$ cat config.mk
export PLATFORM = ihp-sg13g2
export DESIGN_NAME = booth_mac_stream
export DESIGN_NICKNAME = d
export VERILOG_FILES = /design/src/rtl/booth_mac_stream_pkg.sv /design/src/rtl/Multi_Booth_signed_even.sv /design/src/rtl/booth_mac_stream.sv
export SDC_FILE = /design/constraint.sdc
export NUM_CORES = 1
export LEC_CHECK = 0
export BUFFER_PORTS_ARGS = -buffer_cell sg13g2_buf_2
export CAP_MARGIN = 20
export CORE_MARGIN = 20
export CORE_UTILIZATION = 60
export CTS_BUF_LIST = sg13g2_buf_2
export DETAILED_ROUTE_END_ITERATION = 6
export PLACE_DENSITY_LB_ADDON = 0.08
export SLEW_MARGIN = 15
export SYNTH_ARGS = -nofsm -noshare
export SYNTH_HDL_FRONTEND = slang
export SYNTH_SLANG_ARGS = --single-unit
$ cat constraint.sdc
create_clock -name clk -period 7.82 [get_ports clk]
set_clock_uncertainty 0.05 [all_clocks]
set_input_delay 0.391 -clock clk [delete_from_list [all_inputs] [get_ports clk]]
set_output_delay 0.391 -clock clk [all_outputs]
set_load 0.01 [all_outputs]
$ cat src/rtl/booth_mac_stream_pkg.sv
// Shared defaults and saturating-add helpers for the streaming Booth MAC.
package booth_mac_stream_pkg;

    localparam int WIDTH_DEF = 10;
    localparam int ACC_W_DEF = 24;
    localparam int CNT_W_DEF = 8;
    localparam int SUM_W     = 64;

    function automatic logic signed [SUM_W-1:0] sat_max(input int w);
        return (64'sd1 <<< (w - 1)) - 64'sd1;
    endfunction

    function automatic logic signed [SUM_W-1:0] sat_min(input int w);
        return -(64'sd1 <<< (w - 1));
    endfunction

    function automatic logic add_ovf(
        input logic signed [SUM_W-1:0] x,
        input logic signed [SUM_W-1:0] y,
        input int                      w
    );
        logic signed [SUM_W-1:0] s;
        s = x + y;
        return (s > sat_max(w)) || (s < sat_min(w));
    endfunction

    // Wide add then clamp to a w-bit signed range.
    function automatic logic signed [SUM_W-1:0] sat_add(
        input logic signed [SUM_W-1:0] x,
        input logic signed [SUM_W-1:0] y,
        input int                      w
    );
        logic signed [SUM_W-1:0] s;
        s = x + y;
        if (s > sat_max(w)) begin
            return sat_max(w);
        end
        if (s < sat_min(w)) begin
            return sat_min(w);
        end
        return s;
    endfunction

endpackage

$ cat src/rtl/Multi_Booth_signed_even.sv
// Combinational radix-4 Booth signed multiplier; width must be even.
module Multi_Booth_signed_even #(
    parameter int width = 10
) (
    input  logic signed [width-1:0]   a,
    input  logic signed [width-1:0]   b,
    output logic signed [2*width-1:0] p
);

    logic        [width:0]       bx;
    logic signed [2*width-1:0]   ax;
    logic signed [2*width-1:0]   pp;
    logic signed [2*width-1:0]   sum;

    always_comb begin
        bx  = {b, 1'b0};
        ax  = (2*width)'(a);
        sum = '0;
        pp  = '0;
        for (int i = 0; i < width / 2; i++) begin
            pp = '0;
            unique case (bx[2*i +: 3])
                3'b001, 3'b010: pp = ax;
                3'b011:         pp = ax <<< 1;
                3'b100:         pp = -(ax <<< 1);
                3'b101, 3'b110: pp = -ax;
                default:        pp = '0;
            endcase
            sum = sum + (pp <<< (2 * i));
        end
        p = sum;
    end

endmodule

$ cat src/rtl/booth_mac_stream.sv
// Streaming signed dot-product: operand reg, Booth product reg, saturating
// accumulator and a held result register behind a valid/ready output.
module booth_mac_stream
    import booth_mac_stream_pkg::*;
#(
    parameter int WIDTH = WIDTH_DEF,
    parameter int ACC_W = ACC_W_DEF,
    parameter int CNT_W = CNT_W_DEF
) (
    input  logic                    clk,
    input  logic                    rst_n,
    input  logic                    clr,
    input  logic                    in_valid,
    output logic                    in_ready,
    input  logic signed [WIDTH-1:0] in_a,
    input  logic signed [WIDTH-1:0] in_b,
    input  logic                    in_last,
    output logic                    out_valid,
    input  logic                    out_ready,
    output logic signed [ACC_W-1:0] out_acc,
    output logic [CNT_W-1:0]        out_count,
    output logic                    out_sat
);

    logic                      adv;
    logic                      v0;
    logic                      v1;
    logic                      last0;
    logic                      last1;
    logic signed [WIDTH-1:0]   a_q;
    logic signed [WIDTH-1:0]   b_q;
    logic signed [2*WIDTH-1:0] prod;
    logic signed [2*WIDTH-1:0] p_q;
    logic signed [ACC_W-1:0]   acc;
    logic signed [ACC_W-1:0]   sum;
    logic [CNT_W-1:0]          count;
    logic [CNT_W-1:0]          cnt_nxt;
    logic                      sat;
    logic                      ovf;
    logic                      done;

    Multi_Booth_signed_even #(
        .width(WIDTH)
    ) u_mult (
        .a(a_q),
        .b(b_q),
        .p(prod)
    );

    // Only a finished vector blocked by an unread result stalls the pipe.
    assign adv      = !(v1 && last1 && out_valid && !out_ready);
    assign in_ready = adv;
    assign done     = adv && v1 && last1;

    always_comb begin
        sum     = ACC_W'(sat_add(SUM_W'(acc), SUM_W'(p_q), ACC_W));
        ovf     = add_ovf(SUM_W'(acc), SUM_W'(p_q), ACC_W);
        cnt_nxt = (count == {CNT_W{1'b1}}) ? count : count + 1'b1;
    end

    always_ff @(posedge clk or negedge rst_n) begin
        if (!rst_n) begin
            a_q <= '0;
            b_q <= '0;
            p_q <= '0;
        end else if (adv) begin
            if (in_valid) begin
                a_q <= in_a;
                b_q <= in_b;
            end
            p_q <= prod;
        end
    end

    always_ff @(posedge clk or negedge rst_n) begin
        if (!rst_n) begin
            v0        <= 1'b0;
            v1        <= 1'b0;
            last0     <= 1'b0;
            last1     <= 1'b0;
            acc       <= '0;
            count     <= '0;
            sat       <= 1'b0;
            out_valid <= 1'b0;
            out_acc   <= '0;
            out_count <= '0;
            out_sat   <= 1'b0;
        end else if (clr) begin
            v0        <= 1'b0;
            v1        <= 1'b0;
            last0     <= 1'b0;
            last1     <= 1'b0;
            acc       <= '0;
            count     <= '0;
            sat       <= 1'b0;
            out_valid <= 1'b0;
            out_acc   <= '0;
            out_count <= '0;
            out_sat   <= 1'b0;
        end else begin
            if (adv) begin
                v0    <= in_valid;
                v1    <= v0;
                last1 <= last0;
                if (in_valid) begin
                    last0 <= in_last;
                end
                if (v1 && last1) begin
                    out_acc   <= sum;
                    out_count <= cnt_nxt;
                    out_sat   <= sat | ovf;
                    acc       <= '0;
                    count     <= '0;
                    sat       <= 1'b0;
                end else if (v1) begin
                    acc   <= sum;
                    count <= cnt_nxt;
                    sat   <= sat | ovf;
                end
            end
            if (done) begin
                out_valid <= 1'b1;
            end else if (out_ready) begin
                out_valid <= 1'b0;
            end
        end
    end

endmodule

======== Word-level counts from Yosys, hierarchy flattened ========
Cells that the tools add are included.
word-level totals
  register bits ........................... 111
  latch bits .............................. 0
  RAM bits ................................ 0
  ROM bits ................................ 0
  input port bits ......................... 26
  output and inout bits ................... 35
  logic and storage cells ................. 125
  memories kept ........................... 0
operators by class
  add/sub/neg operators ................... 8
  multiply operators ...................... 0
  divide/modulo/power cells ............... 0
  order comparisons ....................... 2
  equal/unequal tests ..................... 29
  shifts and indexed selects .............. 0
  mux-type cells .......................... 46
  bitwise gates (word level) .............. 2
  reduce and logical (&&, ||, !) cells .... 24
operators by type and width
  kind                                                                               count
  24-bit two-way mux                                                                 11
  20-bit adder                                                                       4
  18-bit one-hot mux with 4 select lines                                             1
  8-bit two-way mux                                                                  8
  16-bit one-hot mux with 4 select lines                                             1
  20-bit one-hot mux with 3 select lines                                             1
  14-bit one-hot mux with 4 select lines                                             1
  12-bit one-hot mux with 4 select lines                                             1
  3-bit == test, second input constant                                               12
  24-bit by 20-bit adder with 25-bit output                                          1
  25-bit by 24-bit greater-than comparator with 1-bit output, second input constant  1
  25-bit by 24-bit < comparator with 1-bit output, second input constant             1
  3-bit by 2-bit == test with 1-bit output, second input constant                    8
  1-bit two-way mux                                                                  22
  10-bit negator with 20-bit output                                                  1
  11-bit negator with 20-bit output                                                  1
  2-bit OR reduction                                                                 8
  3-bit by 1-bit == test with 1-bit output, second input constant                    4
  8-bit by 1-bit adder with 8-bit output, second input constant                      1
  8-bit == test, second input constant                                               1
  2-bit AND reduction                                                                4
  3-bit nonzero test                                                                 2
  1-bit logical AND                                                                  5
  2-bit == test, second input constant                                               2
  other kinds (7)                                                                    9

======== Logic depth before layout (Yosys ltp) ========
Gate-level depths: netlist of the first run.
  word-level depth ........................ 10
  gate-level depth with buffers ........... 27

======== Cells and area by module ========
From an unflattened synthesis of the first run, not the netlist that was laid out.
second synthesis, totals
  cells, all modules ...................... 1,649
  area, all modules ....................... 20,783.9 um^2
by module, submodules not included
  module                   instances  cells each  area each (um^2)  seq. area each (um^2)
  booth_mac_stream         1          627         10,755.4          5,437.8
  Multi_Booth_signed_even  1          1,022       10,028.5          0.0

======== Worst setup path after synthesis of the first run ========
OpenSTA, ideal clock, no wires.
  path type ............................... reg-to-reg
  start ................................... register a_q[0]
  end ..................................... register p_q[18]
  data arrival time ....................... 2.961 ns
  data required time ...................... 7.651 ns
  setup slack ............................. 4.690 ns
  cell stages (with the launch flop) ...... 25
  buffers on the path ..................... 7
  cell sequence ........................... dfrbpq_1 > buf_8 > buf_16 > or2_1 > buf_8 > a221oi_1 > a21oi_2 > a221oi_1 > nor4_2 > or3_1 > a221oi_1 > buf_2 > nand3b_1 > and4_2 > buf_8 > o21ai_1 > a221oi_1 > buf_4 > o21ai_1 > nand4_1 > buf_4 > a221oi_1 > a21oi_2 > or4_1 > nand3_1
on the way
  longest elaborated chain between the ends .. 6
  elaborated cells on any way between the ends .. 11
RTL lines
  element                                                                                           RTL line                                                      source
  start, declared                                                                                   booth_mac_stream.sv:30                                        logic signed [WIDTH-1:0] a_q;
  start signal, assigned                                                                            booth_mac_stream.sv:68                                        a_q <= in_a;
  11-bit negator with 20-bit output or 10-bit negator with 20-bit output (tied branches)            Multi_Booth_signed_even.sv:25, Multi_Booth_signed_even.sv:26
  18-bit one-hot mux with 4 select lines or 20-bit one-hot mux with 3 select lines (tied branches)  Multi_Booth_signed_even.sv:22                                 unique case (bx[2*i +: 3])
  20-bit adder (3 in series)                                                                        Multi_Booth_signed_even.sv:29                                 sum = sum + (pp <<< (2 * i));
  20-bit adder *                                                                                    Multi_Booth_signed_even.sv:29
  end signal, assigned                                                                              booth_mac_stream.sv:71                                        p_q <= prod;
  end, declared                                                                                     booth_mac_stream.sv:33                                        logic signed [2*WIDTH-1:0] p_q;
Mark *: on every way between the ends. The rest lies on a longest branch, timed or not.
A chain may end at the register's enable or synchronous reset.

======== Worst setup path in the final report of the first run ========
Ends and elaborated chain as after synthesis.

==> results of run 1 <==
[final cells by class]
class,count,share of cell area
Clock buffer,17,0.00749
Timing Repair Buffer,221,0.0832
Sequential cell,111,0.264
Multi-Input combinational cell,1280,0.632
Clock inverter,1,0.000265
Inverter,48,0.0127
[metrics by stage]
| stage | setup slack (ps) | hold WS [ps] | total power, mW |
|---|---|---|---|
| floorplan | 4690 | 220 | 2.08 |
| global placement | 3760 | 235 | 2.19 |
| detailed placement | 3600 | 237 | 2.22 |
| CTS | 3560 | 116 | 2.38 |
| global route | 3140 | 44.4 | 2.56 |
| finish | 3520 | 142 | 2.38 |
[kinds of logic (layout without fill, tap and decap cells)]
kind of cell           Yosys count  count (layout)  share of synthesized area
XOR/XNOR                       121             121                     0.0850
AND/OR/NAND/NOR                617             617                      0.262
buffers and inverters          274             287                      0.108
multiplexers                    39              39                     0.0342
flip-flops                     111             111                      0.263
AO/OA/AOI/OAI                  503             503                      0.248
[path summary, 6_finish.rpt]
path	from	end	slack, ps	cells past startpoint
worst max register to register	a_q[0]	p_q[18]	3520	20
worst max-delay path	a_q[0]	p_q[18]	3520	20
worst min register to register	out_acc[21]	out_acc[21]	260	2
min in group asynchronous	rst_n	b_q[6]	370	2
worst min-delay path	in_a[5]	a_q[5]	140	2
max in group asynchronous	rst_n	out_acc[14]	6550	5
[metal layers]
layer	vias up	wire (µm)	track usage	part of all wire
Metal1	5830	-	-	-
Metal2	5237	21000	0.273	0.50
Metal4	6	2610	0.00293	0.062
Metal5	-	43	0	0.0010
Metal3	424	18400	0.170	0.44
[placed cells by master, fill, tap and decap left out]
cell type / n
nand2_1: 148
nand3b_1: 6
a221oi_1: 60
a21oi_1: 172
and2_1: 42
buf_2: 77
nand4_1: 22
inv_1: 49
nor4_2: 2
a21o_1: 39
or4_1: 10
o21ai_1: 191
xnor2_1: 93
or3_1: 17
mux2_1: 39
a22oi_1: 37
or2_1: 27
nor2_1: 133
nor2_2: 2
dfrbpq_1: 111
xor2_1: 28
nor4_1: 18
nor2b_1: 39
nand2b_2: 1
and4_1: 8
and3_1: 9
a21oi_2: 4
nand2b_1: 43
buf_1: 161
nand3_1: 48
nor3_2: 1
nor3_1: 40
and4_2: 1
[sequential cells by signal (all words and copies together) (netlist names)]
register	flops
acc	24
v0	1
a_q	10
sat	1
b_q	10
count	8
last1	1
out_valid	1
out_acc	24
p_q	20
out_sat	1
v1	1
last0	1
out_count	8
[worst max-delay path, cell delays in order (launching register included)]
cell,delay [ps]
dfrbpq_1,250
buf_1,160
nor4_1,300
buf_1,240
buf_1,200
nand3_1,370
nor3_1,160
o21ai_1,190
and3_1,140
a21o_1,120
o21ai_1,150
nand3_1,150
and2_1,110
xnor2_1,120
a221oi_1,230
o21ai_1,170
nand4_1,390
a221oi_1,310
a21oi_2,110
or4_1,210
nand3_1,40
[power groups by stage]
| stage | clock, mW | combinational, mW | sequential [mW] |
|---|---|---|---|
| after floorplan | 0 | 1.17 | 0.910 |
| after global placement | 0 | 1.23 | 0.955 |
| after detailed placement | 0 | 1.26 | 0.957 |
| after CTS | 0.177 | 1.26 | 0.937 |
| after global routing | 0.199 | 1.41 | 0.944 |
| final | 0.170 | 1.28 | 0.938 |
==> metrics, run 1 <==
outcome complete, but fails checks; violated checks fanout limit; placed cells 1,660; Mapped Nets 1,691; Net Switching 909 µW; count leader, synth o21ai_1; post-DP HPWL 33,800 µm; Hold Fails Final Rpt 0; switch share 0.381; Setup-failing EPs final 0; Cell Rows 48; post-synthesis register bit count 111; top cells by area, synth dfrbpq_1 (26%), o21ai_1 (8.4%), a21oi_1 (7.6%); total wire length after detailed routing 42,000 µm; Comb power frac 0.536; IO Port Bufs 60; RD Place Congestion 0.525; vias post-DR 11,500; CTS tree done; post-CTS setup buffers 0; Root Buffer buf_2; post-synth top area share 0.263; die area 50,900 µm²; Final Max Tran Viols 0; worst skew pair latency 370 ps; RSZ-0062 raised after global routing false; Reg clk slew, reported paths 110 ps; Detailed Routing Iterations Pass 1 5; fillcell total 1,984; list of most frequent post-synthesis cells o21ai_1 (191), a21oi_1 (172), buf_1 (154), nand2_1 (148), nor2_1 (133); critical path startpoint category flip-flop; # hold bufs at CTS 0; share of post-route cells with drive strength above 1 0.0524; cell area after layout 20,600 µm²; PostCTS Resize Cnt 0; Final Non-Filler Cells 1,678; Net count, final 1,705; TNS Setup 0 ps; WP data required 8020 ps; Core Region 33,600 µm²; area of the multi-input gates 13,000 µm²; worst-case clock buffer depth 2; Main synth FF type dfrbpq_1; Sequential Power Share 0.393; Internal 1.47 mW; Layout Utilization 0.612; initial DRC count 741; Area Growth Syn to Fin -0.430%; Vert. Die Dim 226 µm; max_cap viols 0; # H-tree levels 4; CP Max Fanout 8; Ys Warns 1; vias in the first global route 10,900; LEAKAGE 873 nW; Worst Path Arrival 4500 ps; Syn Area/Cell 12.4 µm²; synthesized area 20,700 µm²; max-fanout violation count 1; first-pass GRT wire length 67,600 µm; die width 226 µm; Total GRT Usage 0.108; largest net degree at the start of global routing 17; maximum vdd drop 3670 µV; Synth Instances 1,665; PD cells 116 nW/µm²; period utilization 0.550; Worst slew margin 0.707; Overflow after GRT 0; WL per Instance 25.0 µm; power share of the clock group 0.071; Worst Hold Class primary input to flip-flop; Sink Count 111; Crit Path Category flip-flop to flip-flop; Setup crit end kind flip-flop; # Taps 0; worst slew pin tran 735 ps; Placed Instance Area 20,400 µm²; Final ANT Viol Nets 0; Post-route DRC 0; Register Area 5440 µm²; Seq/Total Area, Yosys 0.263; Initial Util 0.615; Diodes inserted 0; Period minus WS final 4300 ps; TritonCTS buffer count 17; Synth area leader dfrbpq_1; I/O pin total 61; via/cell ratio 6.85; initial antenna violation count 0; Synth cell types 36; fmax 232 MHz
No activity file was read; power rests on OpenSTA's default activity.
==> inputs of run 2 (changes only) <==
--- a/config.mk
+++ b/config.mk
@@ -5,10 +5,11 @@
 export SDC_FILE = /design/constraint.sdc
 export NUM_CORES = 1
 export LEC_CHECK = 0
+export ABC_AREA = 1
 export BUFFER_PORTS_ARGS = -buffer_cell sg13g2_buf_2
 export CAP_MARGIN = 20
 export CORE_MARGIN = 20
-export CORE_UTILIZATION = 60
+export CORE_UTILIZATION = 57
 export CTS_BUF_LIST = sg13g2_buf_2
 export DETAILED_ROUTE_END_ITERATION = 6
 export PLACE_DENSITY_LB_ADDON = 0.08
==> constraint.sdc (replaced) <==
create_clock -name clk -period 3.75 [get_ports clk]
set_clock_uncertainty 0.05 [all_clocks]
set_input_delay 0.1875 -clock clk [delete_from_list [all_inputs] [get_ports clk]]
set_output_delay 0.1875 -clock clk [all_outputs]
set_load 0.01 [all_outputs]
==> metrics, run 2 <==
Critical Path Start a_q[3]; die width 209 µm; WHS 68.5 ps; Synth Instances 1,398; post-DP HPWL 26,000 µm; Synth area leader dfrbpq_1; total wire length after detailed routing 32,500 µm; synthesized area 16,300 µm²; Total GRT Usage 0.0988; Reg clk slew, reported paths 90 ps; first-pass GRT wire length 52,600 µm; critical path startpoint category flip-flop; Ys Warns 1; Metal4 WL post-DR 1360 µm; Largest regs acc: 24 flops, out_acc: 24 flops, p_q: 20 flops; vias in the first global route 8,851; Detailed Routing Iterations Pass 1 4; Synth cell types 34; Core Region 28,100 µm²; Final Max Tran Viols 0; Worst Hold Class primary input to flip-flop; RSZ-0062 raised after global routing true; violated checks fanout limit; Mapped Nets 1,424; worst slew pin tran 547 ps; Sink Count 111; WP data required 3940 ps; post-synthesis register bit count 111; Worst slew margin 0.782; WL per Instance 21.3 µm; CTS tree done; Slowest-stage cell, CP dfrbpq_1; maximum vdd drop 7500 µV; Cell Rows 44; post-synth top area share 0.333; # Taps 0; Setup crit end kind flip-flop; Post-route DRC 0; PD cells 252 nW/µm²; max-fanout violation count 1; initial DRC count 472; Syn Area/Cell 11.7 µm²; fmax 290 MHz; commonest non-fill, non-tap cell in the layout nand2_1; worst-case clock buffer depth 2; share of post-route cells with drive strength above 1 0.0923; IO Port Bufs 60; initial antenna violation count 0; Slowest Stage Delay on Critical Path 320 ps; Root Buffer buf_2; Area Growth Syn to Fin 7.64%; Main synth FF type dfrbpq_1; Diodes inserted 0; Initial Util 0.580; outcome complete, but fails checks; die area 43,700 µm²; Overflow after GRT 0; Crit Path Category flip-flop to flip-flop; # H-tree levels 4; count leader, synth nand2_1; TritonCTS buffer count 17; list of most frequent post-synthesis cells nand2_1 (454), nor2_1 (135), inv_1 (133), dfrbpq_1 (111), a21oi_1 (99); Net count, final 1,555; LEAKAGE 721 nW; max_cap viols 0; Worst Path Arrival 3640 ps; Hold Fails Final Rpt 0; Final ANT Viol Nets 0; I/O pin total 61; top cells by area, synth dfrbpq_1 (33%), nand2_1 (20%), nor2_1 (6.0%); Worst R2R Start a_q[3]; largest net degree at the start of global routing 17; most frequent CP cell nand2_2; via/cell ratio 5.85; Seq/Total Area, Yosys 0.333; vias post-DR 8,946; worst skew pair latency 360 ps; Setup-failing EPs final 0; commonest cells after routing, fill and taps aside nand2_1 (454), inv_1 (134), nor2_1 (134); Power, Total 4.43 mW; period utilization 0.920; Period minus WS final 3450 ps; Metal3 wire len 14,600 µm; CP Max Fanout 8; wl on Metal2 16,500 µm; Vert. Die Dim 209 µm; Hold Path Origin in_valid; RD Place Congestion 0.561
## run 2: critical path: cells and delay by family, from the launching register on
| kind | cells | cell delay (ps) |
|---|---|---|
| and+or+nand+nor | 17 | 1520 |
| AOI/OAI and AO/OA | 3 | 500 |
| DFF | 1 | 320 |
| buffers and inverters | 4 | 300 |
| xor gates and xnor gates | 4 | 620 |
## run 2: cells by family (layout without fill, tap and decap cells)
family / count (synthesis) / after routing / synth area share
xor gates and xnor gates: 83 / 83 / 0.0739
DFF: 111 / 111 / 0.333
buffers and inverters: 193 / 323 / 0.0777
muxes: 4 / 4 / 0.00445
AOI/OAI and AO/OA: 183 / 183 / 0.106
and+or+nand+nor: 824 / 824 / 0.404
## run 2: cell type report
type	count	area, µm²
clock buffer	17	154
clock inverter	1	5.44
fill	1617	10500
inverter	144	833
multi-input combinational	1094	9620
sequential	111	5440
timing repair buffer	161	1510
## run 2: layer usage
layer   GRT usage  part of all wire
Metal2      0.244              0.51
Metal5          0            0.0010
Metal3      0.159              0.45
Metal4    0.00191             0.042
## run 2: repair_timing
action,CTS,global route
endpoints found under the setup margin,0,41
resized for setup,0,5
setup buffers,0,5
hold buffers,24,0
endpoints found under the hold margin,25,0
## run 2: path summary, 6_finish.rpt
path                       slack (ps)            to  cells after the start
setup / recovery                  300       p_q[19]                     28
min in group asynchronous         390  out_count[7]                      2
max in group asynchronous        2330       p_q[16]                      6
hold reg to reg                   250         last1                      2
hold / removal                     70            v0                      3
setup reg to reg                  300       p_q[19]                     28
## run 2: metrics by stage
step / instance area, µm² / utilization / TNS (ps) / worst slack (ps) / std cells
after floorplan: 16300 / - / 0 / 916 / 1398
after global placement: 16900 / 0.603 / 0 / 364 / 1481
after detailed placement: 16900 / 0.603 / 0 / 281 / 1481
after CTS: 17500 / 0.622 / 0 / 263 / 1523
after global routing: 17600 / 0.625 / -9.70 / -9.70 / 1528
final: 17600 / 0.625 / 0 / 299 / 1528
## run 2: power by group
group / total [mW] / switching [mW] / internal, mW
logic: 2.19 / 1.30 / 0.895
registers: 1.91 / 0.0842 / 1.82
clock network: 0.330 / 0.239 / 0.0900
total: 4.43 / 1.62 / 2.81
==> inputs of run 3 (changes only) <==
--- a/config.mk
+++ b/config.mk
@@ -12,7 +12,7 @@
 export CORE_UTILIZATION = 57
 export CTS_BUF_LIST = sg13g2_buf_2
 export DETAILED_ROUTE_END_ITERATION = 6
-export PLACE_DENSITY_LB_ADDON = 0.08
+export PLACE_DENSITY = 0.91
 export SLEW_MARGIN = 15
 export SYNTH_ARGS = -nofsm -noshare
 export SYNTH_HDL_FRONTEND = slang
==> metrics, run 3 (synthesis gave the netlist of run 2 again) <==
total wire length after detailed routing 32,200 µm; Worst Path Arrival 3650 ps; Period minus WS final 3460 ps; Hold Fails Final Rpt 0; # Taps 0; Net count, final 1,553; Largest regs acc: 24 flops, out_acc: 24 flops, p_q: 20 flops; Slowest-stage cell, CP dfrbpq_1; Metal2 usage 0.253; GR Util Metal4 0.00322; CP Max Fanout 8; first-pass GRT wire length 52,300 µm; RD Place Congestion 0.556; Slowest Stage Delay on Critical Path 240 ps; Vert. Die Dim 209 µm; PD cells 253 nW/µm²; Final Max Tran Viols 0; vias in the first global route 8,788; share of post-route cells with drive strength above 1 0.0924; Root Buffer buf_2; Final ANT Viol Nets 0; Critical path buffers and inverters 2; die area 43,700 µm²; Worst Hold Class primary input to flip-flop; Initial Util 0.580; initial antenna violation count 0; post-place setup slack 255 ps; WP data required 3940 ps; # H-tree levels 4; GR Layer Usage Metal3 0.144; Core Region 28,100 µm²; largest net degree at the start of global routing 17; vias post-DR 9,238; fmax 289 MHz; CP top delay family simple AND/OR/NAND/NOR gates; Total GRT Usage 0.0969; initial DRC count 548; LEAKAGE 750 nW; max-fanout violation count 1; die width 209 µm; Overflow after GRT 0; outcome complete, but fails checks; Setup crit end kind flip-flop; Crit Path Category flip-flop to flip-flop; cell area after layout 17,500 µm²; Post-route DRC 0; Reg2Reg Setup Slack 290 ps; commonest non-fill, non-tap cell in the layout nand2_1; commonest cells after routing, fill and taps aside nand2_1 (454), nor2_1 (135), inv_1 (133); via/cell ratio 6.05; Area Growth Syn to Fin 7.59%; post-DP HPWL 26,000 µm; CTS tree done; I/O pin total 61; max_cap viols 0; worst skew pair latency 350 ps; Placed Instance Area 16,900 µm²; GR peak layer Metal2; Reg clk slew, reported paths 90 ps; TritonCTS buffer count 17; worst slew pin tran 405 ps; Worst slew margin 0.839; period utilization 0.923; Diodes inserted 0; Sink Count 111; most frequent CP cell nand2_1; critical path startpoint category flip-flop; WL per Instance 21.1 µm; Detailed Routing Iterations Pass 1 4; worst-case clock buffer depth 2; violated checks fanout limit; IO Port Bufs 60; Cell Rows 44; maximum vdd drop 6600 µV; final setup margin 288 ps; Setup-failing EPs final 0
## run 3: worst paths after layout
path / start / endpoint / cells past startpoint
setup / recovery: p_q[0] / acc[4] / 32
hold / removal: out_ready / out_count[5] / 5
setup reg to reg: p_q[0] / acc[4] / 32
hold reg to reg: out_acc[21] / out_acc[21] / 2
max in group asynchronous: rst_n / count[6] / 6
min in group asynchronous: rst_n / out_acc[17] / 2
## run 3: tightest hold or removal path: stages
cell and delay (ps):
buf_2 60, nor2b_1 70, nor3_1 80, nand2_1 50, o21ai_1 50
## run 3: layout make-up
cell class | count | area, µm²
fill | 1497 | 10600
timing repair buffer | 159 | 1500
multi-input combinational | 1094 | 9610
clock inverter | 1 | 5.44
clock buffer | 17 | 154
inverter | 144 | 835
sequential | 111 | 5440
## run 3: metrics by stage
stage	instances	hold slack, ps	TNS [ps]	util	total power, mW
6_report	1526	116	0	0.624	4.44
3_3_place_gp	1481	228	0	0.603	4.00
3_5_place_dp	1481	233	0	0.603	4.10
4_1_cts	1523	0.00527	0	0.622	4.41
2_1_floorplan	1398	217	0	-	3.68
5_1_grt	1526	73.1	-20.7	0.624	4.75
## run 3: timing repair
item | 4_1_cts | 5_1_grt
setup buffers | 0 | 2
endpoints found under the setup margin | 0 | 36
resized for setup | 0 | 8
hold buffers | 24 | 1
endpoints found under the hold margin | 28 | 1
## run 3: where the power goes
group | internal (mW) | switching, mW | total, mW
clock | 0.0899 | 0.232 | 0.323
combinational | 0.895 | 1.31 | 2.20
sequential | 1.82 | 0.0855 | 1.91
total | 2.81 | 1.63 | 4.44
## run 3: per-layer routing
layer / wire length [µm] / up-vias
Metal5: 36 / -
Metal4: 2230 / 9
Metal3: 13500 / 413
Metal2: 16400 / 4072
Metal1: - / 4744
